==> src/rtl/rollover_tally.sv <==
// Two-digit BCD tally of rising edges on a modulo counter's wrap output, with a freezable display and a captured fraction.
// Latency: one Store edge from Q_in rising to the display update. Backpressure: none; Hold freezes only the display.
module rollover_tally #(
  parameter int TENS_MAX = 9,
  parameter bit SAT      = 1'b0
) (
  input  logic       Store,
  input  logic       Reset,
  input  logic       Q_in,
  input  logic [2:0] B_in,
  input  logic       Enable,
  input  logic       Hold,
  input  logic       Clear,
  output logic [3:0] Ones,
  output logic [3:0] Tens,
  output logic [2:0] Frac,
  output logic       Overflow,
  output logic [1:0] State
);

  typedef enum logic [1:0] {
    IDLE = 2'b00,
    RUN  = 2'b01,
    HOLD = 2'b10
  } state_t;

  state_t     state, state_nxt;
  logic       q_prev;
  logic       evt, inc, at_max;
  logic [3:0] tally_ones, tally_tens;
  logic [3:0] ones_nxt, tens_nxt;

  assign evt    = Q_in & ~q_prev;
  assign inc    = evt & ((state == RUN) | (state == HOLD));
  assign at_max = (tally_tens == 4'(TENS_MAX)) && (tally_ones == 4'd9);
  assign State  = state;

  always_comb begin
    state_nxt = state;
    case (state)
      IDLE:    if (Enable) state_nxt = RUN;
      RUN:     if (!Enable) state_nxt = IDLE;
               else if (Hold) state_nxt = HOLD;
      HOLD:    if (!Enable) state_nxt = IDLE;
               else if (!Hold) state_nxt = RUN;
      default: state_nxt = IDLE;
    endcase
  end

  // Clear wins over a coincident event, so no wrap or saturation is seen.
  always_comb begin
    ones_nxt = tally_ones;
    tens_nxt = tally_tens;
    if (Clear) begin
      ones_nxt = 4'd0;
      tens_nxt = 4'd0;
    end else if (inc) begin
      if (at_max) begin
        if (!SAT) begin
          ones_nxt = 4'd0;
          tens_nxt = 4'd0;
        end
      end else if (tally_ones == 4'd9) begin
        ones_nxt = 4'd0;
        tens_nxt = tally_tens + 4'd1;
      end else begin
        ones_nxt = tally_ones + 4'd1;
      end
    end
  end

  always_ff @(posedge Store) begin
    if (Reset) begin
      state      <= IDLE;
      q_prev     <= 1'b0;
      tally_ones <= 4'd0;
      tally_tens <= 4'd0;
      Ones       <= 4'd0;
      Tens       <= 4'd0;
      Frac       <= 3'd0;
      Overflow   <= 1'b0;
    end else begin
      state      <= state_nxt;
      q_prev     <= Q_in;
      tally_ones <= ones_nxt;
      tally_tens <= tens_nxt;
      Overflow   <= inc & at_max & ~Clear;
      if (Clear) begin
        Ones <= 4'd0;
        Tens <= 4'd0;
        Frac <= 3'd0;
      end else begin
        // Display tracks the tally except while frozen in HOLD.
        if (state_nxt != HOLD) begin
          Ones <= ones_nxt;
          Tens <= tens_nxt;
        end
        if (state == RUN && state_nxt == HOLD) Frac <= B_in;
      end
    end
  end

endmodule
==> config.mk <==
export PLATFORM = ihp-sg13g2
export DESIGN_NAME = rollover_tally
export DESIGN_NICKNAME = d
export VERILOG_FILES = /design/src/rtl/rollover_tally.sv
export SDC_FILE = /design/constraint.sdc
export NUM_CORES = 1
export LEC_CHECK = 0
export BUFFER_PORTS_ARGS = -buffer_cell sg13g2_buf_2
export CAP_MARGIN = 20
export CORE_AREA = 20 20 83 86
export CTS_CLUSTER_SIZE = 8
export DETAILED_ROUTE_END_ITERATION = 10
export DIE_AREA = 0 0 103 106
export PLACE_DENSITY = 0.84
export SETUP_SLACK_MARGIN = 0.1
export SYNTH_ARGS = -nofsm -noshare
export SYNTH_HDL_FRONTEND = slang
export SYNTH_SLANG_ARGS = --single-unit
==> constraint.sdc <==
create_clock -name Store -period 2.8 [get_ports Store]
set_clock_uncertainty 0.05 [all_clocks]
set_input_delay 0.28 -clock Store [delete_from_list [all_inputs] [get_ports Store]]
set_output_delay 0.28 -clock Store [all_outputs]
set_load 0.03 [all_outputs]
==> results.md, run 1 <==
* Status: finished, final reports clean
* Max Cap Violations at 0
* RSZ-0062 raised after global routing: false
* Final setup TNS at 0 ns
* Area occupied by multi-input gates at 720.3 µm²
* Ranking of synthesized cells by area: dfrbpq_1 59%, a21oi_1 6.6%, nor2_1 6.4%
* Clk slew on worst S/H paths at 0.06 ns
* Clock Latency Late Sink at 0.20 ns
* Final slew viol count at 0
* Initial antenna violation count at 0
* Most frequent cell after synthesis: dfrbpq_1
* Startpoint Class: flip-flop
* H-tree Lvls at 2
* Worst EP arrival at 1.38 ns
* Routed wl Metal3 at 1262 µm
* Setup bufs post-CTS at 0
* Synth Area per Inst at 17.63 µm²
* Yosys reg bits at 23
* Top-area cell type share of the netlist area at 58.64%
* Die Footprint at 10920 µm²
* Worst Path Class, Setup: flip-flop to flip-flop
* Ys flop type: dfrbpq_1
* # IOs at 23
* Worst R2R Start: State[1]
* Placed Instances at 153
* CP max FO at 8
* Post-DRT Antenna Nets at 0
* CTS tree: built
* TritonCTS buffer count at 5
* Syn Std Cell Area at 1921 µm²
* Final Wtd Congestion at 0.4892
* Peak supply drop at 2.072 mV
* Total Wirelength at 3240 µm
* Clk root buf: buf_2
* Core area at 3774 µm²
* Nets@finish at 169
* Crit path required time at 2.82 ns
* DR pass1 iterations at 4
* Vias in the first global route at 807
* Pwr dens at 249.4 nW/µm²
* Clock Tree Buf Depth at 2
* Area growth from synthesis to layout at 20.11%
* Post-CTS Resized at 0
* Crit. End Element: flip-flop
* DP HPWL at 2683 µm
* Vias per cell at 5.233
* Tapcells at 0
* Count of different cell masters after synthesis at 23
* DP Worst Slack at 1.482 ns
* Num Clock Sinks at 23
* Routed wl Metal4 at 61 µm
* Worst-Margin Slew at 0.3107 ns
* Largest net degree at the start of global routing at 9
* Warnings from Yosys at 1
* CTS Hold Bufs at 0
* Metal2 Wirelength at 1917 µm
* Crit path from: State[1]
* Drt first-iter violations at 55
* Final Hold Fails at 0
* Placed inst area at 2257 µm²
* Via count at 832
* Total grt overflow at 0
* Final setup viols at 0
* Cell Rows at 16
* Fmax at 0.7389 GHz
* Synth Instances at 109
* Min-delay worst type: input pin to flip-flop
* Die width at 103 µm
* Buffers added on ports at 22
* Leak pwr at 0.09858 µW
* Headroom to the max-slew limit at 87.61%
* Max-fanout violation count at 0
* Register area share after synthesis at 58.64%
* ANT cells at 0
* Hold Startpoint: Reset
* Share of cells above drive strength 1 at 18.24%
* Fin area at 2308 µm²
* Synth area leader: dfrbpq_1
* Fillers at 215
* Fin crit period at 1.353 ns
* Routed len/inst at 20.38 µm
* Leading cell types by count after synthesis: 23 x dfrbpq_1, 17 x nor2_1, 14 x a21oi_1, 11 x o21ai_1
* Register area at 1127 µm²
* First-pass GRT wire length at 5004 µm
* Residual DRC at 0
* Final period util at 48.33%
* Fin cells at 159
* Die Y at 106 µm
* PnR worst setup slack at 1.447 ns
* Effective utilization at floorplan at 50.91%
* Tot GR Track Use at 4.354%
where the power goes:
group          switching [µW]  total, µW  internal [µW]
Combinational            18.0       27.3           9.25
Clock                    64.4        101           36.8
Sequential               1.76        447            445
placed cells by master (no fill, tap or decap), drive strengths merged:
| cell type | synthesis | layout |
|---|---|---|
| nand2 | 7 | 7 |
| and2 | 2 | 2 |
| nor3 | 3 | 3 |
| xor2 | 1 | 1 |
| buf | 3 | 30 |
| nor2b | 1 | 1 |
| or4 | 1 | 1 |
| nand2b | 7 | 7 |
| nor2 | 17 | 17 |
| o21ai | 11 | 11 |
| or3 | 1 | 1 |
| or2 | 2 | 2 |
| nor4 | 3 | 3 |
| dfrbpq | 23 | 23 |
| nand3b | 2 | 2 |
| tiehi | 1 | 23 |
| a22oi | 2 | 2 |
| xnor2 | 4 | 4 |
| inv | 4 | 5 |
| a21oi | 14 | 14 |
worst paths after layout:
kind | to | slack [ns] | depth (start not counted)
worst max-delay path | Ones[2] | 1.45 | 6
worst min-delay path | q_prev | 0.18 | 2
worst min register to register | Frac[0] | 0.27 | 2
worst max register to register | Ones[2] | 1.45 | 6
kinds of logic (layout without fill, tap and decap cells):
kind of cell	count (synthesis)	in the layout	synth area share [%]
AOI/OAI and AO/OA	27	27	12.93
xor gates and xnor gates	5	5	3.777
buffers and inverters	7	35	3.494
DFF	23	23	58.64
other	1	23	0.3777
and+or+nand+nor	46	46	20.78
sequential cells by signal, summed over array words and instances (netlist names):
name        flops
State           2
Frac            3
Tens            4
tally_ones      4
tally_tens      4
q_prev          1
Overflow        1
Ones            4
layout make-up:
class                           count  area share, %
Tie cell                           23          7.233
Multi-Input combinational cell     78          31.21
Inverter                            4         0.9434
Timing Repair Buffer               25          9.591
Clock buffer                        5          1.965
Sequential cell                    23          48.82
Clock inverter                      1         0.2358
metrics by stage:
step	hold slack (ns)	utilization (%)	power, µW
after floorplan	0.2450	-	472.8
final	0.1783	61.15	575.5
after detailed placement	0.2534	59.81	482.0
after CTS	0.1675	61.15	579.7
after global routing	0.1565	61.15	592.7
after global placement	0.2441	59.81	480.9
worst max-delay path: stages (launching register included):
cell and delay (ns):
dfrbpq_1 0.24, xnor2_1 0.26, or2_2 0.20, buf_1 0.13, buf_1 0.17, o21ai_1 0.10, a21oi_1 0.08
metal layers:
layer | vias to the layer above | GRT usage, % | part of all wire (%)
Metal2 | 353 | 12.14 | 59
Metal1 | 465 | - | -
Metal4 | 0 | 0 | 1.9
Metal3 | 14 | 6.188 | 39
Metal5 | - | 0 | 0
Note: power is estimated with default switching activity, not from simulation.
==> run 2: changes to the inputs <==
==> constraint.sdc (replaced) <==
create_clock -name Store -period 1.4 [get_ports Store]
set_clock_uncertainty 0.05 [all_clocks]
set_input_delay 0.14 -clock Store [delete_from_list [all_inputs] [get_ports Store]]
set_output_delay 0.14 -clock Store [all_outputs]
set_load 0.03 [all_outputs]
==> results.md, run 2 (synthesis gave the netlist of run 1 again) <==
* Effective utilization at floorplan at 50.91%
* Worst EP arrival at 1.23 ns
* Residual DRC at 0
* Routed len/inst at 20.52 µm
* Worst Path Class, Setup: flip-flop to flip-flop
* Most frequent CP cell: xnor2_1
* Placed Instances at 153
* Most frequent cells in the layout: 27 x buf_2, 23 x dfrbpq_1, 23 x tiehi, 17 x nor2_1, 14 x a21oi_1
* RSZ-0062 raised after global routing: false
* Final slew viol count at 0
* CTS tree: built
* Leak pwr at 0.09869 µW
* Slowest-stage cell, CP: dfrbpq_1
* Final Wtd Congestion at 0.5015
* Post-DRT Antenna Nets at 0
* Die Footprint at 10920 µm²
* Pwr dens at 498.3 nW/µm²
* Final setup viols at 0
* Fmax at 0.8425 GHz
* Status: finished, final reports clean
* H-tree Lvls at 2
* Clk slew on worst S/H paths at 0.07 ns
* Drt first-iter violations at 77
* # IOs at 23
* Final Hold Fails at 0
* Crit path required time at 1.45 ns
* ANT cells at 0
* Setup bufs post-CTS at 0
* Peak supply drop at 4.220 mV
* CP Buf/Inv Count at 1
* Top delay family on crit path: XOR/XNOR gates
* Commonest non-fill, non-tap cell in the layout: buf_2
* CTS Hold Bufs at 0
* Min-delay worst type: input pin to flip-flop
* TritonCTS buffer count at 5
* Tot Pwr at 1154 µW
* Clock Latency Late Sink at 0.20 ns
* Fin crit period at 1.187 ns
* Tapcells at 0
* Vias per cell at 5.244
* Via count at 839
* Nets@finish at 170
* Final setup TNS at 0 ns
* Startpoint Class: flip-flop
* Initial antenna violation count at 0
* Total Wirelength at 3283 µm
* Fillers at 208
* Register area at 1127 µm²
* DR pass1 iterations at 4
* DP HPWL at 2716 µm
* Area occupied by multi-input gates at 720.3 µm²
* Post-CTS Resized at 0
* Largest net degree at the start of global routing at 9
* Total grt overflow at 0
* Tot GR Track Use at 4.537%
* Worst-Margin Slew at 0.3792 ns
* Max Cap Violations at 0
* Vias in the first global route at 863
* Buffers added on ports at 22
* Die Y at 106 µm
* Clk root buf: buf_2
* First-pass GRT wire length at 5299 µm
* Final period util at 84.78%
* Clock Tree Buf Depth at 2
* CP max FO at 5
* Headroom to the max-slew limit at 84.88%
* Area growth from synthesis to layout at 20.49%
* Num Clock Sinks at 23
* Core area at 3774 µm²
* Largest stage delay on the critical path at 0.23 ns
* CP cell instances: xnor2_1, buf_1, nor4_1, xnor2_1, a21oi_1, and2_1
* Fin cells at 160
* Cell Rows at 16
* Crit. End Element: flip-flop
* Max-fanout violation count at 0
* Die width at 103 µm
* Share of cells above drive strength 1 at 18.13%
[run 2: cell types whose count changed in the layout (fill, tap and decap cells not counted)]
| cell | change |
|---|---|
| buf_1 | +1 |
[run 2: stage by stage]
stage	hold WS [ns]	instance area, µm²	worst slack (ns)	util, %
3_5_place_dp	0.2421	2257	0.1923	59.81
6_report	0.03047	2315	0.2131	61.35
2_1_floorplan	0.1428	2081	0.2297	-
5_1_grt	0.01484	2315	0.1143	61.35
3_3_place_gp	0.2351	2257	0.2433	59.81
4_1_cts	0.02550	2308	0.1609	61.15
[run 2: final timing paths]
kind | startpoint | to | slack, ns | cells after the start
max | State[1] | Tens[0] | 0.21 | 6
min | Reset | q_prev | 0.03 | 2
max reg2reg | State[1] | Tens[0] | 0.21 | 6
min reg2reg | Frac[0] | Frac[0] | 0.27 | 2
[run 2: where the power goes]
group / switching, µW / total [µW] / internal (µW)
logic: 37.0 / 56.1 / 19.1
clock network: 130 / 204 / 73.5
registers: 3.34 / 894 / 890
[run 2: final cells by class]
class,count,area share [%]
Sequential cell,23,48.67
Multi-Input combinational cell,78,31.11
Timing Repair Buffer,26,9.875
Tie cell,23,7.210
Clock buffer,5,1.959
Inverter,4,0.9404
Clock inverter,1,0.2351
[run 2: per-layer routing]
metal	wire length (µm)	part of all wire (%)	GRT usage, %
Metal4	23	0.70	0
Metal5	0	0	0
Metal3	1273	39	6.320
Metal2	1986	60	12.83
==> run 3: changes to the inputs <==
--- a/config.mk
+++ b/config.mk
@@ -5,13 +5,14 @@
 export SDC_FILE = /design/constraint.sdc
 export NUM_CORES = 1
 export LEC_CHECK = 0
+export ABC_AREA = 1
 export BUFFER_PORTS_ARGS = -buffer_cell sg13g2_buf_2
 export CAP_MARGIN = 20
 export CORE_AREA = 20 20 83 86
 export CTS_CLUSTER_SIZE = 8
 export DETAILED_ROUTE_END_ITERATION = 10
 export DIE_AREA = 0 0 103 106
-export PLACE_DENSITY = 0.84
+export PLACE_DENSITY = 0.83
 export SETUP_SLACK_MARGIN = 0.1
 export SYNTH_ARGS = -nofsm -noshare
 export SYNTH_HDL_FRONTEND = slang
==> constraint.sdc (replaced) <==
create_clock -name Store -period 1.13 [get_ports Store]
set_clock_uncertainty 0.05 [all_clocks]
set_input_delay 0.113 -clock Store [delete_from_list [all_inputs] [get_ports Store]]
set_output_delay 0.113 -clock Store [all_outputs]
set_load 0.03 [all_outputs]
==> results.md, run 3 <==
* DR pass1 iterations at 4
* Yosys reg bits at 23
* ANT cells at 0
* Placed inst area at 2304 µm²
* TritonCTS buffer count at 5
* Fmax at 0.8358 GHz
* Tot GR Track Use at 4.971%
* Clock Tree Buf Depth at 2
* Final period util at 105.9%
* Fin crit period at 1.197 ns
* Initial antenna violation count at 0
* Final setup viols at 9
* Vias per cell at 5.153
* Drt first-iter violations at 65
* Pwr dens at 586.1 nW/µm²
* Die width at 103 µm
* Synth Instances at 112
* Worst Path Class, Setup: flip-flop to flip-flop
* Peak supply drop at 4.269 mV
* Comb power frac at 5.1%
* Total grt overflow at 0
* RSZ-0062 raised after global routing: true
* Warnings from Yosys at 1
* Fin cells at 183
* CP max FO at 4
* Ranking of synthesized cells by area: dfrbpq_1 60%, a21oi_1 6.3%, o21ai_1 5.8%
* Min-delay worst type: input pin to flip-flop
* Top-area cell type share of the netlist area at 60.23%
* Psw at 222.4 µW
* Synth area leader: dfrbpq_1
* Num Clock Sinks at 23
* R2r setup slk at -0.07 ns
* Final Wtd Congestion at 0.5372
* Final hold slack at 0.02547 ns
* Most frequent cell after synthesis: dfrbpq_1
* Register area share after synthesis at 60.23%
* PnR worst setup slack at -0.06652 ns
* Vias in the first global route at 895
* Clock Latency Late Sink at 0.20 ns
* Final slew viol count at 0
* Final Core Density at 66.11%
* Synth Area per Inst at 16.70 µm²
* Internal at 1240 µW
* Cell Rows at 16
* Main combinational cell family by area after synthesis: simple AND/OR/NAND/NOR gates
* Multiplexer share of the synthesized area at 0%
* Largest net degree at the start of global routing at 9
* DP HPWL at 2882 µm
* Crit. End Element: flip-flop
* # IOs at 23
* Reg power frac at 75.6%
* Residual DRC at 0
* Fillers at 196
* Share of cells above drive strength 1 at 22.95%
* Final Hold Fails at 0
* Max-fanout violation count at 0
* Routed len/inst at 20.73 µm
* Worst EP arrival at 1.22 ns
* Fin area at 2495 µm²
* Headroom to the max-slew limit at 93.76%
* Nets@finish at 191
* Post-synthesis simple-gate area fraction at 21.44%
* CTS Hold Bufs at 0
* DP Worst Slack at -0.07529 ns
* Syn Std Cell Area at 1871 µm²
* Area growth from synthesis to layout at 33.37%
* Commonest non-fill, non-tap cell in the layout: buf_2
* Most frequent cells in the layout: 28 x buf_2, 23 x tiehi, 22 x buf_1, 21 x dfrbpq_1, 13 x nor2_1
* Via count at 943
* Die Footprint at 10920 µm²
* Buffers added on ports at 22
* Count of different cell masters after synthesis at 17
* H-tree Lvls at 2
* Leak pwr at 0.09197 µW
* Worst-Margin Slew at 0.1563 ns
* Effective utilization at floorplan at 49.57%
* Power share of the clock group at 19.2%
* Tapcells at 0
* Post-DRT Antenna Nets at 0
* CTS tree: built
* Compound-Gate Fraction of Synth Area at 12.12%
* First-pass GRT wire length at 5695 µm
* Placed Instances at 164
* Failing checks: setup timing
* Switching share of power at 15.21%
* Die Y at 106 µm
* Status: finished, violations left
* Leading cell types by count after synthesis: 23 x dfrbpq_1, 13 x a21oi_1, 13 x nor2_1, 12 x inv_1, 12 x o21ai_1
* Startpoint Class: flip-flop
* Core area at 3774 µm²
* Crit path required time at 1.15 ns
* Total Wirelength at 3793 µm
* Post-synthesis xor/xnor area fraction at 0.7759%
* Ys flop type: dfrbpq_1
* Clk slew on worst S/H paths at 0.07 ns
* Clk root buf: buf_2
* Max Cap Violations at 0
## run 3: cell types whose count changed after synthesis, moves of 2 or more
cell,before,now
nor2_1,17,13
nor4_1,3,0
inv_1,4,12
xnor2_1,4,0
nand4_1,0,3
a22oi_1,2,0
buf_1,1,4
nand3_1,0,8
## run 3: critical path, stage by stage (launching register included)
cell and delay, ns:
dfrbpq_2 0.20, xor2_1 0.12, nand3_1 0.15, nor3_2 0.16, nand3_1 0.15, nand2_1 0.06
nand3_1 0.10, a21oi_1 0.08
## run 3: what timing repair did
item	in CTS	in global routing
setup buffers	7	4
gates resized for setup	7	2
setup endpoints to repair	15	16
gates cloned	0	0
pin swaps	6	5
## run 3: stage by stage
step / TNS [ns] / total power, µW
6_report: -0.3318 / 1462
4_1_cts: -0.1988 / 1467
5_1_grt: -1.571 / 1507
3_3_place_gp: 0 / 1195
2_1_floorplan: -0.1312 / 1169
3_5_place_dp: -0.2275 / 1198
## run 3: metal layers
metal	vias to the layer above	part of all wire [%]	GRT usage, %	wire length [µm]
Metal5	-	0	0	0
Metal3	28	38	6.814	1456
Metal1	508	-	-	-
Metal4	0	3.1	0	118
Metal2	407	59	14.21	2219
## run 3: final timing paths
kind / depth (start not counted) / from / end
hold reg to reg: 2 / Frac[1] / Frac[1]
hold / removal: 3 / B_in[1] / Frac[1]
setup reg to reg: 7 / State[1] / Tens[3]
setup / recovery: 7 / State[1] / Tens[3]
## run 3: cell families after synthesis
| group | Yosys count |
|---|---|
| DFF | 23 |
| buffers and inverters | 16 |
| and+or+nand+nor | 46 |
| AOI/OAI and AO/OA | 25 |
| xor gates and xnor gates | 1 |
| other | 1 |
## run 3: cell type report
cell class,count,area [µm²],share of cell area (%)
sequential,23,1130,45.31
timing repair buffer,45,391.9,15.71
multi-input combinational,72,671.3,26.91
clock inverter,1,5.443,0.2182
tie,23,166.9,6.691
inverter,12,68.95,2.764
clock buffer,7,59.88,2.400
## run 3: power groups by stage
stage	clock network [µW]	registers, µW	logic (µW)
after floorplan	0	1130	33.7
after global placement	0	1130	67.2
after detailed placement	0	1130	70.2
after CTS	290	1110	71.7
after global routing	320	1100	83.7
final	281	1110	75.3
